<file path="config.mk">
export PLATFORM = asap7
export DESIGN_NAME = led_pattern_gen
export DESIGN_NICKNAME = d
export VERILOG_FILES = /design/src/rtl/led_pkg.sv /design/src/rtl/led_prescaler.sv /design/src/rtl/led_pattern_gen.sv
export SDC_FILE = /design/constraint.sdc
export NUM_CORES = 1
export LEC_CHECK = 0
export ABC_AREA = 1
export BUFFER_PORTS_ARGS = -buffer_cell BUFx2_ASAP7_75t_R
export CAP_MARGIN = 10
export CORE_MARGIN = 2
export CORE_UTILIZATION = 60
export CORNER = TC
export DETAILED_ROUTE_END_ITERATION = 7
export GPL_ROUTABILITY_DRIVEN = 0
export PLACE_DENSITY_LB_ADDON = 0.2
export SETUP_SLACK_MARGIN = 10.0
export SYNTH_ARGS = -nofsm -noshare
export SYNTH_HDL_FRONTEND = slang
export SYNTH_SLANG_ARGS = --single-unit
export TNS_END_PERCENT = 100
</file>
<file path="constraint.sdc">
# times in ps, capacitances in fF
create_clock -name i_clock -period 370 [get_ports i_clock]
set_input_delay 18.5 -clock i_clock [delete_from_list [all_inputs] [get_ports i_clock]]
set_output_delay 18.5 -clock i_clock [all_outputs]
set_load 1 [all_outputs]
</file>
<file path="src/rtl/led_pkg.sv">
// -----------------------------------------------------------------------------
// led_pkg
//   Shared types for the LED pattern generator.
//   - led_mode_t  : mode encoding used on the command port and on o_mode
//                   (0 OFF, 1 ON, 2 BLINK, 3 BREATHE).
//   - led_state_t : command FSM states (RUN accepts commands, APPLY installs one).
//   - LED_MODE_W  : width of the mode field.
// -----------------------------------------------------------------------------
package led_pkg;

    localparam int LED_MODE_W = 2;

    typedef enum logic [LED_MODE_W-1:0] {
        MODE_OFF     = 2'd0,
        MODE_ON      = 2'd1,
        MODE_BLINK   = 2'd2,
        MODE_BREATHE = 2'd3
    } led_mode_t;

    typedef enum logic {
        ST_RUN   = 1'b0,
        ST_APPLY = 1'b1
    } led_state_t;

endpackage

</file>
<file path="src/rtl/led_prescaler.sv">
// -----------------------------------------------------------------------------
// led_prescaler
//   Divides the system clock into slow ticks. The counter runs 0..PRESCALE-1
//   and wraps; o_tick is high in the wrap cycle, so PRESCALE=1 ticks every
//   cycle.
//   Ports:
//     i_clock   - system clock
//     i_reset_n - asynchronous active-low reset
//     i_clear   - synchronous clear; counter restarts at 0 on the next edge
//     o_tick    - single-cycle tick in the wrap cycle
// -----------------------------------------------------------------------------
module led_prescaler #(
    parameter int PRESCALE = 1000
) (
    input  logic i_clock,
    input  logic i_reset_n,
    input  logic i_clear,
    output logic o_tick
);

    localparam int            CW   = (PRESCALE > 1) ? $clog2(PRESCALE) : 1;
    localparam logic [CW-1:0] LAST = CW'(PRESCALE - 1);

    logic [CW-1:0] cnt_q, cnt_d;

    assign o_tick = (cnt_q == LAST);

    always_comb begin
        cnt_d = cnt_q + 1'b1;
        if (i_clear || o_tick) begin
            cnt_d = '0;
        end
    end

    always_ff @(posedge i_clock or negedge i_reset_n) begin
        if (!i_reset_n) begin
            cnt_q <= '0;
        end else begin
            cnt_q <= cnt_d;
        end
    end

endmodule

</file>
<file path="src/rtl/led_pattern_gen.sv">
// -----------------------------------------------------------------------------
// led_pattern_gen
//   LED pattern generator feeding led_control (o_led -> i_clock,
//   o_gnd -> i_gnd). A command port selects OFF, ON, BLINK (square wave with a
//   half-period of PRESCALE*BLINK_TICKS cycles) or BREATHE (PWM ramp whose duty
//   climbs 0..2^PWM_BITS-1 and back, one step per tick).
//
//   Build option: define LED_BREATHE_EN to build BREATHE mode. Without it,
//   mode 3 is still handshaken but rejected: o_mode and the running pattern
//   are untouched and o_err pulses for the APPLY cycle.
//
//   Handshake: a command transfers on a rising edge where i_cmd_valid and
//   o_cmd_ready are both high. o_cmd_ready is decoded from FSM state only
//   (high in RUN, low in APPLY); valid while not ready is ignored and the
//   requester keeps valid high until it is accepted.
//
//   Ports:
//     i_clock, i_reset_n        - clock, asynchronous active-low reset
//     i_cmd_valid, o_cmd_ready  - command handshake
//     i_cmd_mode                - requested mode
//     o_led                     - registered LED drive
//     o_gnd                     - LED return, constant 0
//     o_mode                    - active mode
//     o_err                     - one-cycle pulse for a rejected mode
//     o_dbg_state               - FSM state, for observation only
// -----------------------------------------------------------------------------
module led_pattern_gen
    import led_pkg::*;
#(
    parameter int PRESCALE    = 1000,
    parameter int BLINK_TICKS = 250,
    parameter int PWM_BITS    = 8
) (
    input  logic                  i_clock,
    input  logic                  i_reset_n,
    input  logic                  i_cmd_valid,
    output logic                  o_cmd_ready,
    input  logic [LED_MODE_W-1:0] i_cmd_mode,
    output logic                  o_led,
    output logic                  o_gnd,
    output logic [LED_MODE_W-1:0] o_mode,
    output logic                  o_err,
    output led_state_t            o_dbg_state
);

    localparam int TW = (BLINK_TICKS > 1) ? $clog2(BLINK_TICKS) : 1;

`ifdef LED_BREATHE_EN
    localparam logic BREATHE_BUILT = 1'b1;
`else
    localparam logic BREATHE_BUILT = 1'b0;
`endif

    // Elaboration-time guard on the parameter ranges.
    if (PRESCALE < 1 || BLINK_TICKS < 1 || PWM_BITS < 1) begin : g_param_check
        $error("led_pattern_gen: PRESCALE, BLINK_TICKS and PWM_BITS must be >= 1");
    end

    led_state_t    state_q, state_d;
    led_mode_t     mode_q, mode_d;
    logic          apply_ok_q, apply_ok_d;   // APPLY in progress installs a new mode
    logic          err_q, err_d;
    logic          led_q, led_d;
    logic [TW-1:0] tick_cnt_q, tick_cnt_d;
    logic          phase_q, phase_d;
    logic          tick;
    logic          presc_clear;
    logic          cmd_supported;
    logic          blank;

`ifdef LED_BREATHE_EN
    logic [PWM_BITS-1:0] pwm_q, pwm_d;
    logic [PWM_BITS-1:0] duty_q, duty_d;
    logic                dir_up_q, dir_up_d;
`endif

    assign cmd_supported = BREATHE_BUILT || (i_cmd_mode != MODE_BREATHE);

    // A rejected command must not disturb the running pattern, so the
    // prescaler is only cleared when APPLY installs a mode.
    assign presc_clear = (state_q == ST_APPLY) && apply_ok_q;

    led_prescaler #(
        .PRESCALE (PRESCALE)
    ) u_prescaler (
        .i_clock   (i_clock),
        .i_reset_n (i_reset_n),
        .i_clear   (presc_clear),
        .o_tick    (tick)
    );

    always_comb begin
        state_d    = state_q;
        mode_d     = mode_q;
        apply_ok_d = apply_ok_q;
        err_d      = 1'b0;
        tick_cnt_d = tick_cnt_q;
        phase_d    = phase_q;
        blank      = 1'b0;
        led_d      = 1'b0;
`ifdef LED_BREATHE_EN
        pwm_d      = pwm_q + 1'b1;
        duty_d     = duty_q;
        dir_up_d   = dir_up_q;
`endif

        // Pattern timing runs independently of the command FSM.
        if (tick && (mode_q == MODE_BLINK)) begin
            if (tick_cnt_q == TW'(BLINK_TICKS - 1)) begin
                tick_cnt_d = '0;
                phase_d    = ~phase_q;
            end else begin
                tick_cnt_d = tick_cnt_q + 1'b1;
            end
        end

`ifdef LED_BREATHE_EN
        // Direction flips on the tick that lands on an endpoint, so duty
        // never overshoots or wraps.
        if (tick && (mode_q == MODE_BREATHE)) begin
            if (dir_up_q) begin
                duty_d = duty_q + 1'b1;
                if (duty_d == '1) begin
                    dir_up_d = 1'b0;
                end
            end else begin
                duty_d = duty_q - 1'b1;
                if (duty_d == '0) begin
                    dir_up_d = 1'b1;
                end
            end
        end
`endif

        case (state_q)
            ST_RUN: begin
                if (i_cmd_valid) begin
                    state_d    = ST_APPLY;
                    apply_ok_d = cmd_supported;
                    err_d      = !cmd_supported;
                    if (cmd_supported) begin
                        mode_d = led_mode_t'(i_cmd_mode);
                    end
                end
            end
            ST_APPLY: begin
                state_d = ST_RUN;
                // Restart the pattern from its initial state; re-sending the
                // active mode lands here too.
                if (apply_ok_q) begin
                    tick_cnt_d = '0;
                    phase_d    = 1'b1;
`ifdef LED_BREATHE_EN
                    pwm_d      = '0;
                    duty_d     = '0;
                    dir_up_d   = 1'b1;
`endif
                end
            end
            default: state_d = ST_RUN;
        endcase

        // o_led is registered from next-state values so it lines up with
        // the pattern state it represents.
        blank = (state_d == ST_APPLY) && apply_ok_d;
        if (!blank) begin
            case (mode_d)
                MODE_ON:      led_d = 1'b1;
                MODE_BLINK:   led_d = phase_d;
`ifdef LED_BREATHE_EN
                MODE_BREATHE: led_d = (pwm_d < duty_d);
`endif
                default:      led_d = 1'b0;
            endcase
        end
    end

    always_ff @(posedge i_clock or negedge i_reset_n) begin
        if (!i_reset_n) begin
            state_q    <= ST_RUN;
            mode_q     <= MODE_OFF;
            apply_ok_q <= 1'b0;
            err_q      <= 1'b0;
            led_q      <= 1'b0;
            tick_cnt_q <= '0;
            phase_q    <= 1'b0;
`ifdef LED_BREATHE_EN
            pwm_q      <= '0;
            duty_q     <= '0;
            dir_up_q   <= 1'b1;
`endif
        end else begin
            state_q    <= state_d;
            mode_q     <= mode_d;
            apply_ok_q <= apply_ok_d;
            err_q      <= err_d;
            led_q      <= led_d;
            tick_cnt_q <= tick_cnt_d;
            phase_q    <= phase_d;
`ifdef LED_BREATHE_EN
            pwm_q      <= pwm_d;
            duty_q     <= duty_d;
            dir_up_q   <= dir_up_d;
`endif
        end
    end

    assign o_cmd_ready = (state_q == ST_RUN);
    assign o_led       = led_q;
    assign o_gnd       = 1'b0;
    assign o_mode      = mode_q;
    assign o_err       = err_q;
    assign o_dbg_state = state_q;

endmodule

</file>
=== Word level (Yosys, flattened, before mapping) ===
Index checks and enable logic that the tools add are counted.

* Bitwise logic cells: 2
* Equal/unequal tests: 6
* Muxes and demuxes: 20
* Reductions and logical operators: 5
* Add/sub/neg operators: 2

{| class="wikitable"
|+ Operators with widths
! operator !! number
|-
| $mux 8 || 4
|-
| $add 10x1->10 const B || 1
|-
| $eq 10x10->1 const B || 1
|-
| $mux 1 || 10
|-
| $mux 10 || 1
|-
| $add 8x1->8 const B || 1
|-
| $eq 8x8->1 const B || 1
|-
| $mux 2 || 3
|-
| $eq 2x2->1 const B || 2
|-
| $pmux 1 s2 || 2
|-
| $logic_and 1x1->1 || 3
|-
| $eq 2x1->1 const B || 1
|-
| $ne 2x2->1 const B || 1
|-
| $not 1->1 || 2
|-
| $logic_not 1->1 || 1
|-
| $logic_or 1x1->1 || 1
|}

* Output and inout bits: 7
* Bits in registers: 25

=== Longest topological paths before layout ===
Gate-level depths: netlist (run 1).

* Depth after elaboration: 7
* Mapped depth: 9

=== By module ===
From an unflattened synthesis (run 1), not the netlist that was laid out.

* Cells, all modules: 148
* Area total of the unflattened synthesis: 21.272 µm²

{| class="wikitable"
|+ Modules (own cells, without submodules)
! module !! area each (µm²) !! cells an instance !! instances !! sequential area each (µm²)
|-
| led_pattern_gen || 12.524 || 88 || 1 || 5.686
|-
| led_prescaler || 8.748 || 60 || 1 || 3.791
|}

=== Worst setup path before layout (run 1) ===
Ideal clock, no wire load.

* Path kind: register to register
* Start point: register u_prescaler.cnt_q[0]
* End point: register tick_cnt_q[6]
* Data required time: 351.0 ps
* Path buffers: 0
* Clock period less this slack: 240.9 ps
* Data arrival time: 222.0 ps
* Stages on the path, launching flop included: 8
* Setup slack: 129.1 ps
* Cell sequence: DFFASRHQNx1 -> NOR2x2 -> NAND2x2 -> NOR2x1 -> NAND3x2 -> NOR3x2 -> AO21x2 -> NOR2x2

* Word-level cells in the longest chain between the ends: 5

{| class="wikitable"
|+ Ends and longest elaborated chain
! item !! RTL line !! RTL
|-
| start, declared || led_prescaler.sv:24 || <nowiki>logic [CW-1:0] cnt_q, cnt_d;</nowiki>
|-
| start signal, assigned || led_prescaler.sv:39 || <nowiki>cnt_q <= cnt_d;</nowiki>
|-
| $eq 10x10->1 (*) || led_prescaler.sv:26 || <nowiki>assign o_tick = (cnt_q == LAST);</nowiki>
|-
| $logic_and 1x1->1 (*) || led_pattern_gen.sv:108 || <nowiki>if (tick && (mode_q == MODE_BLINK)) begin</nowiki>
|-
| $mux 8 (*) || led_pattern_gen.sv:108 ||
|-
| $mux 8 || led_pattern_gen.sv:150 || <nowiki>if (apply_ok_q) begin</nowiki>
|-
| $mux 8 (*) || led_pattern_gen.sv:135 || <nowiki>case (state_q)</nowiki>
|-
| named net tick_cnt_d[6] || led_pattern_gen.sv:64 || <nowiki>logic [TW-1:0] tick_cnt_q, tick_cnt_d;</nowiki>
|-
| end signal, assigned || led_pattern_gen.sv:198 || <nowiki>tick_cnt_q <= tick_cnt_d;</nowiki>
|-
| end, declared || led_pattern_gen.sv:64 ||
|}

Mark *: on every way through the listed nets, which the timed path passes. The rest lies on a longest branch.

=== Final worst setup path (run 1) ===
* Start point: register u_prescaler.cnt_q[6]
* End point: register tick_cnt_q[6]

Same word-level chain as after synthesis.

==> results of run 1 <==
critical path, stage by stage, from the launching register on:
cell and delay (ps):
DFFASRHQNx1 81, NOR2x2 28, NAND2x1 26, NOR2x1 23, NAND3x2 24, NOR3x2 21
AO21x2 31, NOR2x2 10
power breakdown:
group,switching [uW],internal (uW)
logic,25.3,16.1
clock network,23.8,19.7
registers,7.93,61.9
total,57.1,97.8
per-layer routing:
layer / GRT usage / vias to the layer above / share of wire
M7: 0 / - / 0
M4: 0.0195 / 9 / 0.089
M3: 0.0930 / 56 / 0.54
M6: 0 / 0 / 0
M1: - / 521 / -
M2: 0.0875 / 721 / 0.35
M5: 0.00870 / 0 / 0.015
synthesized netlist by cell type:
library cell  number
AND2x2             4
AND3x1            11
AND3x2             3
AND3x4             1
AO21x1             6
AO21x2             1
AO221x1            1
AOI21x1            8
BUFx2              2
DFFASRHQNx1       25
INVx1             22
INVx2              7
INVx3              2
INVx4              1
NAND2x1           12
NAND2x2            4
NAND3x1            4
NAND3x2            3
NOR2x1             8
NOR2x2             7
NOR3x1             1
NOR3x2             1
OA21x2             2
OAI21x1            5
OR2x2              1
OR3x1              4
OR4x1              1
TIEHIx1            1
TIELOx1            1
sequential cells by signal, indices dropped and copies added, names as in the netlist:
register	flops
apply_ok_q	1
o_dbg_state	1
o_err	1
o_mode	2
o_led	1
u_prescaler.cnt_q	10
phase_q	1
tick_cnt_q	8
kinds of logic (layout without fill, tap and decap cells):
kind of cell / after synthesis / count (layout) / synth area share
simple gates: 65 / 65 / 0.358
compound gates: 23 / 23 / 0.116
flops: 25 / 25 / 0.441
other cells: 2 / 26 / 0.00407
buf+inv: 34 / 53 / 0.0814
worst max path at each step:
stage	startpoint	endpoint	slack (ps)	cells past startpoint
after global routing	u_prescaler.cnt_q[0]	tick_cnt_q[6]	97	7
after global placement	u_prescaler.cnt_q[6]	tick_cnt_q[1]	118	8
final	u_prescaler.cnt_q[6]	tick_cnt_q[6]	107	7
after detailed placement	u_prescaler.cnt_q[6]	tick_cnt_q[1]	113	8
after CTS	u_prescaler.cnt_q[6]	tick_cnt_q[6]	108	7
after floorplan	u_prescaler.cnt_q[0]	tick_cnt_q[6]	129	7
repair_timing:
item | CTS | global route
hold buffers | 7 | 0
endpoints found under the hold margin | 28 | 0
setup buffers | 0 | 0
per-stage QoR:
stage                     area (um^2)  setup WS, ps  utilization  instances  hold WS [ps]
after floorplan                  22.5           129            -        173         -2.66
final                            25.3           107        0.758        234          3.43
after CTS                        25.3           108        0.758        234          3.37
after global routing             25.3          96.9        0.758        234          1.92
after detailed placement         24.3           113        0.730        223          39.9
after global placement           24.3           118        0.730        223          39.5
cell type report:
type	instances	area share
Tie cell	26	0.0450
Timing Repair Buffer	17	0.0490
Sequential cell	25	0.375
Multi-Input combinational cell	88	0.403
Inverter	32	0.0634
Tap cell	42	0.0484
Clock buffer	4	0.0167
==> impl_results.md, run 1 <==
* Initial Util at 0.644
* Final hold vios at 0
* Worst Path Arrival at 297 ps
* Die W at 9.98 um
* M4 Wirelength at 29 um
* Crit-path max FO at 5
* R2R cell count at 7
* Critical R2R Launch: u_prescaler.cnt_q[6]
* Diode count at 0
* Layout fillers at 165
* Final WL at 327 um
* Port-buffer cells at 10
* Critical Path RT at 404 ps
* Pwr per Cell Area at 6130 mW/mm^2
* Std-Cell Rows at 21
* IO Pins at 12
* Multi-input logic area at 10.2 um^2
* Root buffer cell: BUFx2
* Core ar. at 33.4 um^2
* Share of cells above drive strength 1 at 0.302
* Total grt overflow at 0
* Final Cycle Share at 0.710
* Headroom to the max-slew limit at 0.662
* Crit. End Element: flop
* Chip height at 9.98 um
* Setup TNS at 0 ps
* Pleak at 0.0159 uW
* Initial DRT Pass Iterations at 2
* Via-to-Cell Ratio at 5.59
* Remaining antenna violation count at 0
* Clock transition at path regs at 43 ps
* Sequential area share after synthesis at 0.441
* # setup viols final at 0
* Kind of critical path: flop to flop
* First-pass GRT wire length at 577 um
* Layout area overhead at 17.6%
* CP startpoint kind: flop
* Skew final at 5.92 ps
* Syn Area/Cell at 0.144 um^2
* Synth Register Bits at 25
* Worst reg-to-reg setup slack at 107 ps
* Hold Path Origin: i_cmd_valid
* DR WL M3 at 178 um
* Hold path depth at 3
* Residual DRC at 0
* TritonCTS clock tree: done
* Final slew viol count at 0
* Largest area contributor in the netlist: DFFASRHQNx1
* Max Cap Viol at 0
* Yosys cell types at 29
* Minimum clock period at 263 ps
* Hold WC Path Type: input port to flop
* Slew @ Worst Pin at 108 ps
* H-tree depth at 1
* Worst vdd ir at 4910 uV
* CTS resizes at 0
* Status: complete, no violations
* Vias in the first global route at 1,352
* Mapped Cells at 149
* Largest net degree at the start of global routing at 26
* TritonCTS Buffers at 3
* Post-route M2 wirelength at 114 um
* Syn. warnings at 1
* CTS Sinks at 25
* RSZ-0062 raised after global routing: false
* Total vias in the final route at 1,307
* Area contributors post-synth: DFFASRHQNx1 44%, NAND2x1 4.9%, NOR2x2 4.7%
* Worst-skew pair later-pin latency at 51 ps
* Most frequent cells in the layout: 25 x DFFASRHQNx1, 25 x TIEHIx1, 22 x INVx1
* Total GRT Usage at 0.0432
* Power Total at 155 uW
* Nets at 198
* Fmax at 3810 MHz
* Clk buf depth at 2
* Die ar. at 99.7 um^2
* Reg2reg end: tick_cnt_q[6]
* DP HPWL at 261 um
* Post-synthesis cell area at 21.5 um^2
* Hold Path End: o_dbg_state
* WL/cell at 1.40 um
* Area share of the largest cell type after synthesis at 0.441
* Initial drt markers at 39
* Register Area at 9.48 um^2
No activity file was read; power rests on OpenSTA's default activity.
==> run 2, diff against run 1 <==
Settings changed: ABC_AREA 1 to 0, CORE_UTILIZATION 60 to 58.
Clock period 370 ps to 275 ps, I/O delays scaled along.
==> run 2 against run 1 <==
  * The run now ends with negative setup slack unresolved
  * Power grew 39%
  * Die area shrank 8.7%
  * Maximum frequency shrank 7.6%
  * Critical endpoint is now o_led
==> impl_results.md, run 2 <==
* Status: complete, but fails checks
* Failing checks: negative setup slack
* Adder-Cell Fraction of Synth Area at 0 (unchanged)
* IO Pins at 12 (unchanged)
* Fmax at 3520 MHz (-7.6%)
* Worst Path Arrival at 319 ps (+22 ps)
* Primary FF master, synth: DFFASRHQNx1
* Initial Util at 0.637 (-0.00715)
* Xor/xnor share of the synthesized area at 0.0720 (+0.0720)
* Die ar. at 91.0 um^2 (-8.7%)
* Area share of the largest cell type after synthesis at 0.532 (+0.0909)
* Chip height at 9.54 um (-4.4%)
* Remaining antenna violation count at 0 (unchanged)
* Total GRT Usage at 0.0447 (+0.00156)
* Pwr per Cell Area at 9180 mW/mm^2 (+50%)
* Largest family of logic cells by synthesized area: simple AND/OR/NAND/NOR gates
* Clock transition at path regs at 42 ps (-2 ps)
* Vias in the first global route at 1,204 (-11%)
* Std-Cell Rows at 19 (-9.5%)
* Critical R2R Launch: u_prescaler.cnt_q[9]
* First-pass GRT wire length at 522 um (-9.5%)
* WL/cell at 1.51 um (+8.3%)
* R2R cell count at 5 (-2)
* Area contributors post-synth: DFFASRHQNx1 53%, AND3x1 5.9%, XOR2x2 5.4%
* Power Total at 216 uW (+39%)
* Slew @ Worst Pin at 110 ps (+1.81 ps)
* Max Cap Viol at 0 (unchanged)
* CP startpoint kind: flop
* DP HPWL at 237 um (-9.2%)
* Top post-synthesis cells by count: 25 x DFFASRHQNx1, 12 x AND3x1, 11 x INVx1, 9 x OR4x1
* DR WL M3 at 185 um (+3.9%)
* Synth Register Bits at 25 (unchanged)
* Max FFs per register at 10 (unchanged)
* Crit-path max FO at 4 (-1)
* Residual DRC at 0 (unchanged)
* Total grt overflow at 0 (unchanged)
* Reg2reg end: o_led
* Initial drt markers at 27 (-31%)
* Syn Area/Cell at 0.155 um^2 (+7.4%)
* Layout area overhead at 31.8%
* Final Cycle Share at 1.03 (+0.324)
* Port-buffer cells at 10 (unchanged)
* Fin worst setup slack at -9.38 ps (-117 ps)
* H-tree depth at 1 (unchanged)
* DP Cell Count at 200 (-10%)
* Worst vdd ir at 7900 uV (+61%)
* Layout fillers at 114 (-31%)
* Post-route M2 wirelength at 109 um (-4.4%)
* Core ar. at 28.0 um^2 (-16%)
* RSZ-0062 raised after global routing: true
* Share of cells above drive strength 1 at 0.378 (+0.0757)
* CTS Sinks at 25 (unchanged)
* Syn. warnings at 1 (unchanged)
* Setup TNS at -23.2 ps (-23.2 ps)
* M4 Wirelength at 30 um (+3.4%)
* Post-synthesis cell area at 17.8 um^2 (-17%)
* Clk buf depth at 2 (unchanged)
* Slowest CP cell: DFFASRHQNx1
* Kind of critical path: flop to flop
* Die W at 9.54 um (-4.4%)
* TritonCTS Buffers at 3 (unchanged)
* Headroom to the max-slew limit at 0.657 (-0.00566)
* Yosys cell types at 20 (-31%)
* Nets at 186 (-6.1%)
* Root buffer cell: BUFx2
* Final hold vios at 0 (unchanged)
* Post-synth ARST share at 1.00 (unchanged)
* Total vias in the final route at 1,289 (-1.4%)
* Largest net degree at the start of global routing at 26 (unchanged)
* Cell mode on critical path: OR4x1
* CP peak stage delay at 69 ps (-13 ps)
* DP Area at 21.9 um^2 (-10%)
* Worst reg-to-reg setup slack at -9 ps (-117 ps)
* Final WL at 330 um (+0.92%)
* Crit. End Element: flop
* Initial DRT Pass Iterations at 3 (+1)
* Hold WC Path Type: input port to asynchronous set/reset pin
* Compound-Gate Fraction of Synth Area at 0.0736 (-0.0424)
* # setup viols final at 4 (+4)
* Simple-gate share of the synthesized area at 0.282 (-0.0752)
* TritonCTS clock tree: done
* Diode count at 0 (unchanged)
* Worst hold margin at 1.08 ps (-2.35 ps)
* Post-route insts no fill at 218 (-6.8%)
* Critical Path RT at 310 ps (-94 ps)
* Most frequent cells in the layout: 25 x DFFASRHQNx1, 25 x TIEHIx1, 21 x BUFx2, 21 x BUFx3, 12 x AND3x1
* Sequential area share after synthesis at 0.532 (+0.0909)
* Post-route cell area at 23.5 um^2 (-7.1%)
* CP cell instances: OR4x1, OR5x1, OR4x1, XOR2x2, OA211x2
* Via-to-Cell Ratio at 5.91 (+5.9%)
* Pleak at 0.0180 uW (+13%)
* Final slew viol count at 0 (unchanged)
* Register bank with the most flops: u_prescaler.cnt_q
* Largest area contributor in the netlist: DFFASRHQNx1
* Top-count cell post-synth: DFFASRHQNx1
* Worst-skew pair later-pin latency at 50 ps (about the same)
* Minimum clock period at 284 ps (+21.6 ps)
* Mapped Cells at 115 (-23%)
* Skew final at 5.14 ps (-0.779 ps)
## run 2: cell count changes after synthesis, sizes merged, moves of 5 or more
cell | previous run | this run
NAND3 | 7 | 0
INV | 32 | 11
AO21 | 7 | 2
NAND2 | 16 | 8
AOI21 | 8 | 2
XOR2 | 0 | 6
OR2 | 1 | 6
NOR2 | 15 | 1
OR4 | 1 | 9
## run 2: worst max-delay path by stage
| stage | from | to | slack [ps] | cells past startpoint |
|---|---|---|---|---|
| after floorplan | u_prescaler.cnt_q[6] | o_led | -14 | 5 |
| after global placement | u_prescaler.cnt_q[9] | o_led | -9 | 5 |
| after detailed placement | u_prescaler.cnt_q[9] | o_led | -12 | 5 |
| after CTS | u_prescaler.cnt_q[8] | o_led | -6 | 5 |
| after global routing | u_prescaler.cnt_q[9] | o_led | -17 | 5 |
| final | u_prescaler.cnt_q[9] | o_led | -9 | 5 |
## run 2: layer usage
layer | part of all wire | track usage
M2 | 0.33 | 0.0838
M4 | 0.091 | 0.0168
M7 | 0 | 0
M5 | 0.012 | 0.0115
M3 | 0.56 | 0.103
M6 | 0 | 0
## run 2: cells by family after synthesis
family,Yosys count
DFF,25
other,2
and+or+nand+nor,55
xor gates and xnor gates,8
buffers and inverters,13
AOI/OAI and AO/OA,12
## run 2: critical path: cells and delay by family, from the launching register on
family	cells	cell delay (ps)
flip-flops	1	69
AO/OA/AOI/OAI	1	25
XOR/XNOR	1	37
AND/OR/NAND/NOR	3	138
## run 2: per-stage QoR
stage	worst slack (ps)	utilization
final	-9.38	0.840
after global routing	-16.8	0.840
after CTS	-6.17	0.830
after detailed placement	-11.6	0.782
after global placement	-8.56	0.782
after floorplan	-14.3	-
## run 2: power by group
part	switching [uW]	internal, uW
Combinational	28.5	34.9
Sequential	8.45	85.6
Clock	31.8	26.5
Total	68.7	147
## run 2: area by class of cell
class / instances / area [um^2] / area share
Sequential cell: 25 / 9.48 / 0.403
Multi-Input combinational cell: 75 / 7.71 / 0.328
Timing Repair Buffer: 39 / 3.15 / 0.134
Tie cell: 26 / 1.14 / 0.0484
Tap cell: 38 / 1.11 / 0.0472
Inverter: 11 / 0.481 / 0.0205
Clock buffer: 4 / 0.423 / 0.0180
## run 2: what timing repair did
action,CTS,global route
pin swaps,7,8
gates resized for setup,0,1
setup endpoints to repair,9,10
hold buffers,8,0
setup buffers,4,2
hold endpoints to repair,30,0
